$ cat config.mk
export PLATFORM = asap7
export DESIGN_NAME = fetch_stage_unit
export DESIGN_NICKNAME = d
export VERILOG_FILES = /design/src/rtl/fetch_stage_unit.sv
export SDC_FILE = /design/constraint.sdc
export NUM_CORES = 1
export LEC_CHECK = 0
export ABC_AREA = 1
export ABC_CLOCK_PERIOD_IN_PS = 470
export BUFFER_PORTS_ARGS = -buffer_cell BUFx3_ASAP7_75t_R
export CORE_ASPECT_RATIO = 0.75
export CORE_UTILIZATION = 53
export CORNER = WC
export CTS_BUF_LIST = BUFx16f_ASAP7_75t_R
export CTS_CLUSTER_DIAMETER = 40
export DETAILED_ROUTE_END_ITERATION = 12
export PLACE_DENSITY = 0.83
export SLEW_MARGIN = 20
export SYNTH_ARGS = -nofsm -noshare
export SYNTH_HDL_FRONTEND = slang
export SYNTH_SLANG_ARGS = --single-unit
$ cat constraint.sdc
# times in ps, capacitances in fF
create_clock -name clk -period 470 [get_ports clk]
set_input_delay 70.5 -clock clk [delete_from_list [all_inputs] [get_ports clk]]
set_output_delay 70.5 -clock clk [all_outputs]
set_load 0.5 [all_outputs]
$ cat src/rtl/fetch_stage_unit.sv
// fetch_stage_unit
//   Instruction-fetch stage of the 5-stage ARM-subset pipeline. It holds the PC,
//   drives the instruction memory address, and latches the fetched word together
//   with its PC+4 into the IF/ID boundary. It obeys the hazard-unit load enable
//   (stall), redirects and flushes on a taken branch resolved in ID, and counts
//   stalled cycles in a saturating counter for bring-up.
//
// Ports
//   clk            in   system clock, all state updates on rising edge
//   reset          in   synchronous, active-high reset
//   hazard_ld      in   1 = PC and IF/ID load, 0 = stall (hold)
//   branch_taken   in   branch in ID taken this cycle
//   branch_target  in   byte address of branch destination
//   imem_en        out  instruction memory enable (combinational)
//   imem_addr      out  instruction memory byte address = PC (combinational)
//   imem_data      in   instruction word at imem_addr, valid same cycle
//   pc_out         out  current PC
//   if_id_instr    out  IF/ID instruction word
//   if_id_pc4      out  IF/ID PC+4 of the latched instruction
//   if_id_valid    out  if_id_instr is a real fetched instruction
//   fetch_misalign out  sticky: a redirect target had [1:0] != 0
//   stall_count    out  saturating count of stalled cycles
//   dbg_state      out  current FSM state (S_RESET=0, S_RUN=1, S_STALL=2)
//
// Handshake: there is no valid/ready pair here. hazard_ld acts as a load enable
// for the whole stage; when it is low every PC and IF/ID register holds, and the
// memory address stays stable. A taken branch overrides the stall.

module fetch_stage_unit #(
   parameter logic [31:0] RESET_PC  = 32'h0000_0000,
   parameter logic [31:0] NOP_INSTR = 32'h0000_0000,
   parameter int          CNT_W     = 16
) (
   input  logic             clk,
   input  logic             reset,
   input  logic             hazard_ld,
   input  logic             branch_taken,
   input  logic [31:0]      branch_target,
   output logic             imem_en,
   output logic [31:0]      imem_addr,
   input  logic [31:0]      imem_data,
   output logic [31:0]      pc_out,
   output logic [31:0]      if_id_instr,
   output logic [31:0]      if_id_pc4,
   output logic             if_id_valid,
   output logic             fetch_misalign,
   output logic [CNT_W-1:0] stall_count,
   output logic [1:0]       dbg_state
);

   typedef enum logic [1:0] {
      S_RESET = 2'd0,
      S_RUN   = 2'd1,
      S_STALL = 2'd2
   } state_t;

   state_t             state_q, state_d;
   logic [31:0]        pc_q, pc_d;
   logic [31:0]        instr_q, instr_d;
   logic [31:0]        pc4_q, pc4_d;
   logic               valid_q, valid_d;
   logic               misalign_q, misalign_d;
   logic [CNT_W-1:0]   stall_cnt_q, stall_cnt_d;

   logic [31:0]        pc_plus4;

   // 32-bit modulo increment; wrapping past the top of memory is not flagged.
   assign pc_plus4 = pc_q + 32'd4;

   always_comb begin
      state_d     = state_q;
      pc_d        = pc_q;
      instr_d     = instr_q;
      pc4_d       = pc4_q;
      valid_d     = valid_q;
      misalign_d  = misalign_q;
      stall_cnt_d = stall_cnt_q;
      imem_en     = 1'b0;

      if (state_q == S_RESET) begin
         // Idle cycle after reset: no fetch, bubble in IF/ID, PC holds.
         instr_d = NOP_INSTR;
         pc4_d   = 32'd0;
         valid_d = 1'b0;
         state_d = S_RUN;
      end else begin
         imem_en = 1'b1;
         if (branch_taken) begin
            // Redirect wins over a stall: the word in IF/ID is on the wrong
            // path and is replaced by a bubble.
            pc_d    = {branch_target[31:2], 2'b00};
            instr_d = NOP_INSTR;
            pc4_d   = 32'd0;
            valid_d = 1'b0;
            state_d = S_RUN;
            if (branch_target[1:0] != 2'b00) begin
               misalign_d = 1'b1;
            end
         end else if (!hazard_ld) begin
            state_d = S_STALL;
            if (stall_cnt_q != {CNT_W{1'b1}}) begin
               stall_cnt_d = stall_cnt_q + 1'b1;
            end
         end else begin
            pc_d    = pc_plus4;
            instr_d = imem_data;
            pc4_d   = pc_plus4;
            valid_d = 1'b1;
            state_d = S_RUN;
         end
      end
   end

   always_ff @(posedge clk) begin
      if (reset) begin
         state_q     <= S_RESET;
         pc_q        <= RESET_PC;
         instr_q     <= NOP_INSTR;
         pc4_q       <= 32'd0;
         valid_q     <= 1'b0;
         misalign_q  <= 1'b0;
         stall_cnt_q <= '0;
      end else begin
         state_q     <= state_d;
         pc_q        <= pc_d;
         instr_q     <= instr_d;
         pc4_q       <= pc4_d;
         valid_q     <= valid_d;
         misalign_q  <= misalign_d;
         stall_cnt_q <= stall_cnt_d;
      end
   end

   assign imem_addr      = pc_q;
   assign pc_out         = pc_q;
   assign if_id_instr    = instr_q;
   assign if_id_pc4      = pc4_q;
   assign if_id_valid    = valid_q;
   assign fetch_misalign = misalign_q;
   assign stall_count    = stall_cnt_q;
   assign dbg_state      = state_q;

endmodule
## Word level (Yosys, flattened, before mapping)

Cells that the tools add are included.
W data, S select, Z words.

| word-level totals | value |
|---|---|
| bits of input ports | 68 |
| logic and storage cells | 27 |
| output and inout bits | 149 |
| bits in registers | 116 |

| operators by class | value |
|---|---|
| equal/unequal tests | 1 |
| add/sub/neg operators | 2 |
| bitwise gates (word level) | 3 |
| mux-type cells | 6 |
| reductions and logical operators | 7 |

Operators by type and width:

| operator | count |
|---|---|
| $mux W32 | 2 |
| $add A32 B3 Y32 const B | 1 |
| $add A16 B1 Y16 const B | 1 |
| $ne A16 B16 Y1 const B | 1 |
| $reduce_and A4 Y1 | 1 |
| $reduce_bool A2 Y1 | 2 |
| $mux W1 | 3 |
| $not A1 Y1 | 3 |
| $reduce_and A3 Y1 | 1 |
| $reduce_or A3 Y1 | 1 |
| $logic_not A2 Y1 | 1 |
| $mux W2 | 1 |
| $reduce_and A2 Y1 | 1 |

## Logic depth before layout (Yosys ltp)

Gate-level depths: netlist of the first run.

| depth | value |
|---|---|
| depth in word-level cells | 3 |
| depth in mapped cells | 9 |

## Worst setup path before layout of the first run

No wires, ideal clock.

| timing | value |
|---|---|
| path kind | reg-to-reg |
| start | reg pc_q[2] (netlist: imem_addr[2]) |
| end | reg pc4_q[19] (netlist: if_id_pc4[19]) |
| cell stages (with the launch flop) | 9 |
| path slack | 65.4 ps |
| setup time | 29.8 ps |
| arrival | 374.9 ps |
| clock period less this slack | 404.6 ps |
| path through | DFFHQNx1 NOR2x2 NAND2x2 NOR2x1 NAND2x1 INVx1 NAND2x1 NAND2x1 OAI22x1 |

| between the ends | value |
|---|---|
| cells in the longest elaborated chain, start to end | 1 |

RTL lines:

| element | RTL line | RTL |
|---|---|---|
| start: declaration | 58 | `logic [31:0] pc_q, pc_d;` |
| start signal: assignment | 125 | `pc_q <= pc_d;` |
| $add A32 B3 Y32 | 68 | `assign pc_plus4 = pc_q + 32'd4;` |
| end signal: assignment | 127 | `pc4_q <= pc4_d;` |
| end: declaration | 60 | `logic [31:0] pc4_q, pc4_d;` |

Every way passes these cells.
A chain may end at the register's enable or synchronous reset.

## Final worst setup path of the first run

| timing | value |
|---|---|
| start | reg stall_cnt_q[13] (netlist: stall_count[13]) |
| end | reg stall_cnt_q[9] (netlist: stall_count[9]) |

| between the ends | value |
|---|---|
| cells in the longest elaborated chain, start to end | 2 |

RTL lines:

| element | RTL line | RTL |
|---|---|---|
| start: declaration | 63 | `logic [CNT_W-1:0] stall_cnt_q, stall_cnt_d;` |
| start signal: assignment | 130 | `stall_cnt_q <= stall_cnt_d;` |
| $ne A16 B16 Y1 | 101 | `if (stall_cnt_q != {CNT_W{1'b1}}) begin` |
| $reduce_and A4 Y1 (no source line) | n/a |  |

Every way passes these cells.

==> results.toml, run 1 <==
[clock_network]
cts_root_buf = "BUFx16f"
clock_path_buffers = 2
path_clk_slew_ps = 23
cts_tree = "built"
post_cts.repair.setup_buffers = 0
cts.repair.resized = 0
numCtsBuffers = 9
htree_levels = 3
cts_hold_buf = 0
insertion_delay_ps = 69
clock_sinks = 112

[sta]
worst_pin_slew_ps = 193
finalCritPeriodShare = 0.926
finalMaxSlewViolations = 0
min_period_ps = 435
fin_hold_ws_ps = 28.4
finClkSkew_ps = 6.72
rsz0062_at_grt = "false"
slew_headroom = 0.395
finalSetupTns_ps = 0
setup_viol = 0
hold_violations = 0
fmax_ghz = 2.30

[critical_path]
arrival_ps = 476
crit_path_end_kind = "flop"
setup.worst_path.class = "flop to flop"
r2r_cells = 9
crit_top_cell = "NAND2x1"
max_stage_delay_ps = 101
worst_ep_required_time_ps = 510
crit_end = "stall_count[9]$_SDFFE_PP0P_"
start_kind = "flop"
critPathSlowestCell = "DFFHQNx1"
reg2reg_setup_slack_ps = 35
timing.rr.start = "stall_count[13]$_SDFFE_PP0P_"
rr_endpoint = "stall_count[9]$_SDFFE_PP0P_"
critical_path.cell_chain = "INVx4, NAND2x1, NOR2x1, AND2x2, INVx1, OAI21x1, BUFx2, NAND2x1, AOI21x1"
critPathMaxFanout = 9
crit_start = "stall_count[13]$_SDFFE_PP0P_"

[power]
p_clk_frac = 0.382
power_frac_comb = 0.170
power.switching_w = 0.000149
p_leak_nw = 1520
power_w = 0.000546
power.density_nw_per_um2 = 4870
seqPwrFrac = 0.448
switching_share = 0.273
vdd_drop_max_mv = 2.94
p_int_w = 0.000395

[grt]
grt_overflow = 0
grt_pass1_vias = 6257
grt_pass1_wl_mm = 3.19
grt_max_degree = 55
grt_usage = 0.107

[final_layout]
final_cell_area_um2 = 112
final_nets = 986
drive_above_1_share = 0.352
fillerInstances = 902
diodes = 0
syn_to_final_growth_pct = 21.6
fin_cells = 1005

[floorplan]
ios = 217
dieArea_um2 = 231
core_um2 = 168
dieWidth_um = 17.2
row_count = 41
start_util = 0.548
die_h_um = 13.4

[placed_design]
dp_hpwl_mm = 1.66
dp.cells = 989
placed_cell_area_um2 = 107
routabilityCongestion = 0.560
numPortBuffers = 210

[drt]
drt-total-wl_mm = 2.07
antenna_left = 0
drt_iter0_markers = 109
viasPerCell = 6.83
wl_per_cell_um = 2.06
vias = 6863
drc = 0
firstDrtPassIters = 4

[logic_synthesis]
yosys_warnings = 1
synth.yosys.seq_area_share = 0.354
ys_ff_latch = 112
syn_avg_cell_area_um2 = 0.119
synthDistinctLibCells = 33
syn_area_um2 = 92.1
syn_inst = 776

[flow_run]
drv_cap = 0

[run_status]
status = "complete, no violations"

[min_path]
hold_class = "primary input to flop"
-- kinds of logic after synthesis --
kind of cell	synth area share
buf+inv	0.152
compound gates	0.261
xor+xnor	0.0261
flops	0.354
simple gates	0.206
other cells	0.000475
-- state kept, by name, indices dropped and copies added, names as in the netlist --
| name | cells |
|---|---|
| dbg_state | 2 |
| if_id_instr | 32 |
| if_id_valid | 1 |
| fetch_misalign | 1 |
| stall_count | 16 |
| imem_addr | 30 |
| if_id_pc4 | 30 |
-- final cells by class --
class                      instances  area [um2]  share of cell area
multi-input combinational        424        45.4               0.406
sequential                       112        32.7               0.292
timing repair buffer             232        20.7               0.185
inverter                         133        6.02              0.0538
clock buffer                       9        2.89              0.0258
tap                               82        2.39              0.0213
clock inverter                     7        1.65              0.0147
tie                                6       0.262             0.00234
-- through the flow --
step	utilization	setup slack (ps)
after floorplan	-	65.4
after global placement	0.636	47.6
after detailed placement	0.640	40.0
after CTS	0.667	35.6
after global routing	0.667	10.6
final	0.667	34.6
-- cell usage in the layout (no fill, tap or decap), types with 2 or more instances in the layout --
master        synthesis  final
NOR3x1                4      4
INVx1               125    123
OAI22x1              12     12
XOR2x2               15     15
AO21x1               50     50
NOR2x1               67     67
AND2x2               21     21
INVx3                 1      2
OAI21x1              22     22
CKINVDCx5p33          0      2
BUFx3                 8    210
BUFx6f                1      7
AO31x2                3      3
AO22x1                8      8
NAND2x2               4      4
BUFx16f               0      9
OA21x2               16     16
DFFHQNx1            112    112
NOR2x2                5      5
NAND3x1              13     13
NAND2x1              73     73
AOI21x1              63     63
INVx2                 6      7
TIELOx1               1      6
AO32x1               36     36
AND3x1                6      6
BUFx2                95     12
INVx6                 0      2
-- worst min path at each step --
| stage | startpoint | endpoint | slack, ps | cells past startpoint |
|---|---|---|---|---|
| global route | imem_data[15] | if_id_instr[15]$_SDFFE_PP0P_ | 25 | 2 |
| detailed placement | if_id_pc4[25]$_SDFFE_PP0P_ | if_id_pc4[25]$_SDFFE_PP0P_ | 77 | 1 |
| global placement | if_id_pc4[25]$_SDFFE_PP0P_ | if_id_pc4[25]$_SDFFE_PP0P_ | 77 | 1 |
| CTS | imem_data[15] | if_id_instr[15]$_SDFFE_PP0P_ | 28 | 2 |
| finish | imem_data[15] | if_id_instr[15]$_SDFFE_PP0P_ | 28 | 2 |
| floorplan | if_id_pc4[29]$_SDFFE_PP0P_ | if_id_pc4[29]$_SDFFE_PP0P_ | 74 | 1 |
-- power by group through the flow --
stage / clock network (W) / registers (W) / logic (W)
3_3_place_gp: 0 / 0.000251 / 0.0000915
6_report: 0.000208 / 0.000244 / 0.0000929
2_1_floorplan: 0 / 0.000250 / 0.0000619
3_5_place_dp: 0 / 0.000251 / 0.0000930
5_1_grt: 0.000217 / 0.000245 / 0.0000975
4_1_cts: 0.000210 / 0.000244 / 0.0000933
-- cells in the mapped netlist (all sizes together) --
master,instances,area [um2]
AO32,36,4.20
AO22,9,1.20
NAND2,77,6.97
TIELO,1,0.0437
DFFHQN,112,32.7
BUF,106,8.00
INV,133,5.98
OAI21,22,2.57
NOR3,4,0.642
AND2,22,1.98
OAI22,12,1.75
AO21,50,4.37
AO31,3,0.700
NOR2,72,6.59
XOR2,15,2.41
OA211,1,0.117
OR3,1,0.0875
AND4,1,0.102
AOI21,63,7.35
AOI211,1,0.175
AND3,6,0.525
NAND3,13,2.08
OA21,16,1.63
-- layer usage --
metal | routed length, um | track usage | share of wire
M4 | 239 | 0.0424 | 0.12
M7 | 0 | 0 | 0
M6 | 0 | 0 | 0
M5 | 105 | 0.0356 | 0.051
M3 | 871 | 0.188 | 0.42
M2 | 855 | 0.263 | 0.41
-- critical path, delay by kind of cell (launching register included) --
family          cells  cell delay, ps
compound gates      2              81
buf+inv             3             105
flops               1             101
simple gates        4             117
Power figures use the tool's default switching activity.
==> run 2, diff against run 1 <==
Settings changed: GPL_TIMING_DRIVEN from default to 0.
==> results.toml, run 2 (synthesized netlist as in run 1, its figures left out) <==
[final_layout]
multi_input_area_um2 = 45.4
largest_reg_flops = 32
most-common-layout-cells = "BUFx3 (217), INVx1 (125), DFFHQNx1 (112)"
seq_area_um2 = 32.7
fillerInstances = 930
final_common_cell = "BUFx3"
fin_util = 0.701
diodes = 0
syn_to_final_growth_pct = 27.9
fin_cells = 1088
final_nets = 1069
drive_above_1_share = 0.404

[grt]
grt_usage = 0.115
grt_max_degree = 22
grt_pass1_wl_mm = 3.39
grt_pass1_vias = 6604
grt_overflow = 0

[floorplan]
row_count = 41
core_um2 = 168
ios = 217
die_h_um = 13.4
dieArea_um2 = 231
dieWidth_um = 17.2
start_util = 0.548

[sta]
fin_ws_ps = 13.3
finalMaxSlewViolations = 0
setup_viol = 0
fmax_ghz = 2.19
finClkSkew_ps = 7.94
rsz0062_at_grt = "false"
finalCritPeriodShare = 0.972
slew_headroom = 0.640
worst_pin_slew_ps = 115
hold_violations = 0
fin_hold_ws_ps = 35.1
min_period_ps = 457
finalSetupTns_ps = 0

[drt]
drt_iter0_markers = 139
viasPerCell = 6.65
drc = 0
drt-total-wl_mm = 2.20
antenna_left = 0
wl_per_cell_um = 2.02
firstDrtPassIters = 4
vias = 7234

[min_path]
whs_path_depth = 3
min_to = "imem_addr[30]$_SDFFE_PP0P_"
hold_class = "primary input to flop"
holdCritStartpoint = "branch_target[30]"

[clock_network]
clock_path_buffers = 2
cts_hold_buf = 0
numCtsBuffers = 9
insertion_delay_ps = 71
cts_root_buf = "BUFx16f"
cts_tree = "built"
cts.repair.resized = 0
htree_levels = 3
clock_sinks = 112
path_clk_slew_ps = 21
post_cts.repair.setup_buffers = 0

[critical_path]
max_stage_delay_ps = 110
crit_path_end_kind = "flop"
timing.rr.start = "imem_addr[2]$_SDFFE_PP0P_"
setup.worst_path.class = "flop to flop"
rr_endpoint = "if_id_pc4[21]$_SDFFE_PP0P_"
critPathMaxFanout = 6
critical_path.cell_chain = "NOR2x2, NAND2x2, NOR2x2, NAND2x1, INVx2, AOI21x1, NOR2x1, AOI21x1"
start_kind = "flop"
crit_start = "imem_addr[2]$_SDFFE_PP0P_"
worst_ep_required_time_ps = 518
r2r_cells = 8
arrival_ps = 504
critPathSlowestCell = "DFFHQNx1"
reg2reg_setup_slack_ps = 13

[placed_design]
dp_hpwl_mm = 1.78
routabilityCongestion = 0.570
dp.cells = 1072
numPortBuffers = 209
dp_worst_setup_slack_ps = 18.5

[flow_run]
drv_cap = 0

[power]
p_leak_nw = 1660
power.density_nw_per_um2 = 4800
vdd_drop_max_mv = 3.48

[run_status]
status = "complete, no violations"
## run 2: cell count changes in the layout (fill, tap and decap cells not counted), sizes merged
cell,delta
BUF,+84
INV,-1
## run 2: worst max-delay path: cells and delay by family (launching register included)
family	cells	cell delay, ps
compound gates	2	54
buf+inv	1	37
flops	1	110
simple gates	5	230
## run 2: report_power, final
group          switching, W  internal (W)  leakage (nW)
Clock             0.0000969      0.000123          84.8
Combinational     0.0000457     0.0000535          1280
Sequential        0.0000101      0.000234           293
## run 2: layout make-up
type | count | area share
tie cells | 6 | 0.00223
multi-input cells | 424 | 0.386
plain buffers | 106 | 0.0679
repair buffers | 209 | 0.155
inverters | 133 | 0.0507
clock buffers | 10 | 0.0272
well taps | 82 | 0.0203
clock inverters | 6 | 0.0135
flip-flops and latches | 112 | 0.277
## run 2: stage by stage
stage,area [um2],power [W]
floorplan,92.3,0.000312
global placement,113,0.000351
detailed placement,113,0.000352
CTS,118,0.000568
global route,118,0.000579
finish,118,0.000565
## run 2: worst max-delay path by stage
stage | to | slack (ps) | depth (start not counted)
finish | if_id_pc4[21]$_SDFFE_PP0P_ | 13 | 8
global route | if_id_pc4[21]$_SDFFE_PP0P_ | 0.6 | 8
CTS | if_id_pc4[21]$_SDFFE_PP0P_ | 19 | 8
detailed placement | if_id_pc4[21]$_SDFFE_PP0P_ | 18 | 8
global placement | if_id_pc4[21]$_SDFFE_PP0P_ | 20 | 8
floorplan | if_id_pc4[19]$_SDFFE_PP0P_ | 65 | 8
## run 2: metal layers
| metal | routed length, um | global-route usage |
|---|---|---|
| M2 | 911 | 0.286 |
| M3 | 903 | 0.199 |
| M4 | 260 | 0.0404 |
| M5 | 125 | 0.0415 |
| M6 | 0 | 0 |
| M7 | 0 | 0 |
==> run 3, diff against run 2 <==
Settings changed: RECOVER_POWER from default to 100.
==> results.toml, run 3 (synthesized netlist as in run 1, its figures left out) <==
[sta]
finClkSkew_ps = 7.98
finalMaxSlewViolations = 0
fmax_ghz = 2.19
rsz0062_at_grt = "false"
hold_violations = 0
fin_ws_ps = 13.5
finalCritPeriodShare = 0.971
finalSetupTns_ps = 0
slew_headroom = 0.638
setup_viol = 0
worst_pin_slew_ps = 116
min_period_ps = 456

[grt]
grt_pass1_vias = 6604
grt_pass1_wl_mm = 3.39
grt_overflow = 0
grt_max_degree = 22
grt_usage = 0.115

[drt]
drt-total-wl_mm = 2.21
drt_iter0_markers = 150
drc = 0
viasPerCell = 6.67
firstDrtPassIters = 4
wl_per_cell_um = 2.03
vias = 7255
antenna_left = 0

[final_layout]
multi_input_area_um2 = 45.3
fillerInstances = 996
syn_to_final_growth_pct = 25.3
largest_reg_flops = 32
seq_area_um2 = 32.7
final_cell_area_um2 = 115
most-common-layout-cells = "BUFx2 (237), INVx1 (129), DFFHQNx1 (112)"
final_common_cell = "BUFx2"
diodes = 0
final_nets = 1069
drive_above_1_share = 0.397

[clock_network]
cts_root_buf = "BUFx16f"
insertion_delay_ps = 71
cts.repair.resized = 0
clock_sinks = 112
cts_tree = "built"
post_cts.repair.setup_buffers = 0
numCtsBuffers = 9
cts_hold_buf = 0
htree_levels = 3
path_clk_slew_ps = 21
clock_path_buffers = 2

[flow_run]
drv_cap = 0

[floorplan]
ios = 217
die_h_um = 13.4
dieWidth_um = 17.2
core_um2 = 168
dieArea_um2 = 231
start_util = 0.548
row_count = 41

[min_path]
min_to = "imem_addr[30]$_SDFFE_PP0P_"
whs_path_depth = 3
hold_class = "primary input to flop"
holdCritStartpoint = "branch_target[30]"

[critical_path]
start_kind = "flop"
reg2reg_setup_slack_ps = 14
timing.rr.start = "imem_addr[2]$_SDFFE_PP0P_"
r2r_cells = 8
worst_ep_required_time_ps = 518
crit_path_end_kind = "flop"
arrival_ps = 504
critPathMaxFanout = 6
setup.worst_path.class = "flop to flop"
rr_endpoint = "if_id_pc4[21]$_SDFFE_PP0P_"

[placed_design]
placed_cell_area_um2 = 113
numPortBuffers = 209
dp_worst_setup_slack_ps = 18.5
dp_hpwl_mm = 1.78
routabilityCongestion = 0.570

[power]
vdd_drop_max_mv = 3.46
p_leak_nw = 1520
power.density_nw_per_um2 = 4850

[run_status]
status = "complete, no violations"
==> run 3: changes by cell type in the layout (fill, tap and decap cells not counted) <==
cell | previous run | this run
AND2x4 | 1 | 0
AO22x2 | 1 | 0
INVx1 | 125 | 129
INVx2 | 6 | 2
BUFx4f | 2 | 0
BUFx2 | 95 | 237
NAND2x2 | 4 | 2
AO22x1 | 8 | 9
AND2x2 | 21 | 22
BUFx3 | 217 | 77
NAND2x1 | 73 | 75
==> run 3: per-stage QoR <==
step                      utilization  power, W  instances  hold slack (ps)
after floorplan                     -  0.000312        781             74.0
after global placement          0.673  0.000351       1072             76.5
after detailed placement        0.673  0.000352       1072             76.8
after CTS                       0.701  0.000568       1088             32.9
after global routing            0.687  0.000573       1088             34.2
final                           0.687  0.000560       1088             35.5
==> run 3: final cells by class <==
| type | instances | area share |
|---|---|---|
| buffer | 106 | 0.0686 |
| inverter | 133 | 0.0513 |
| sequential | 112 | 0.283 |
| tie | 6 | 0.00227 |
| tap | 82 | 0.0207 |
| clock buffer | 10 | 0.0278 |
| clock inverter | 6 | 0.0138 |
| timing repair buffer | 209 | 0.141 |
| multi-input combinational | 424 | 0.392 |
==> run 3: how the worst max path moves through the flow <==
stage | startpoint | end | slack [ps] | depth (start not counted)
floorplan | imem_addr[2]$_SDFFE_PP0P_ | if_id_pc4[19]$_SDFFE_PP0P_ | 65 | 8
global placement | imem_addr[2]$_SDFFE_PP0P_ | if_id_pc4[21]$_SDFFE_PP0P_ | 20 | 8
detailed placement | imem_addr[2]$_SDFFE_PP0P_ | if_id_pc4[21]$_SDFFE_PP0P_ | 18 | 8
CTS | imem_addr[2]$_SDFFE_PP0P_ | if_id_pc4[21]$_SDFFE_PP0P_ | 19 | 8
global route | imem_addr[2]$_SDFFE_PP0P_ | if_id_pc4[21]$_SDFFE_PP0P_ | 0.6 | 8
finish | imem_addr[2]$_SDFFE_PP0P_ | if_id_pc4[21]$_SDFFE_PP0P_ | 14 | 8
==> run 3: routing by layer <==
metal,track usage,wire [um],vias up
M1,-,-,2872
M2,0.286,914,3737
M3,0.199,916,511
M4,0.0404,264,135
M5,0.0415,117,0
M6,0,0,0
M7,0,0,-
==> run 3: critical path: stages, from the launching register on <==
cell,delay [ps]
DFFHQNx1,110
NOR2x2,47
NAND2x2,49
NOR2x2,43
NAND2x1,56
INVx2,37
AOI21x1,33
NOR2x1,35
AOI21x1,21
==> run 3: power breakdown <==
part	switching [W]	leakage [nW]	internal, W	total [W]
clock network	0.0000972	84.8	0.000123	0.000221
registers	0.00000994	293	0.000234	0.000244
logic	0.0000451	1140	0.0000486	0.0000949
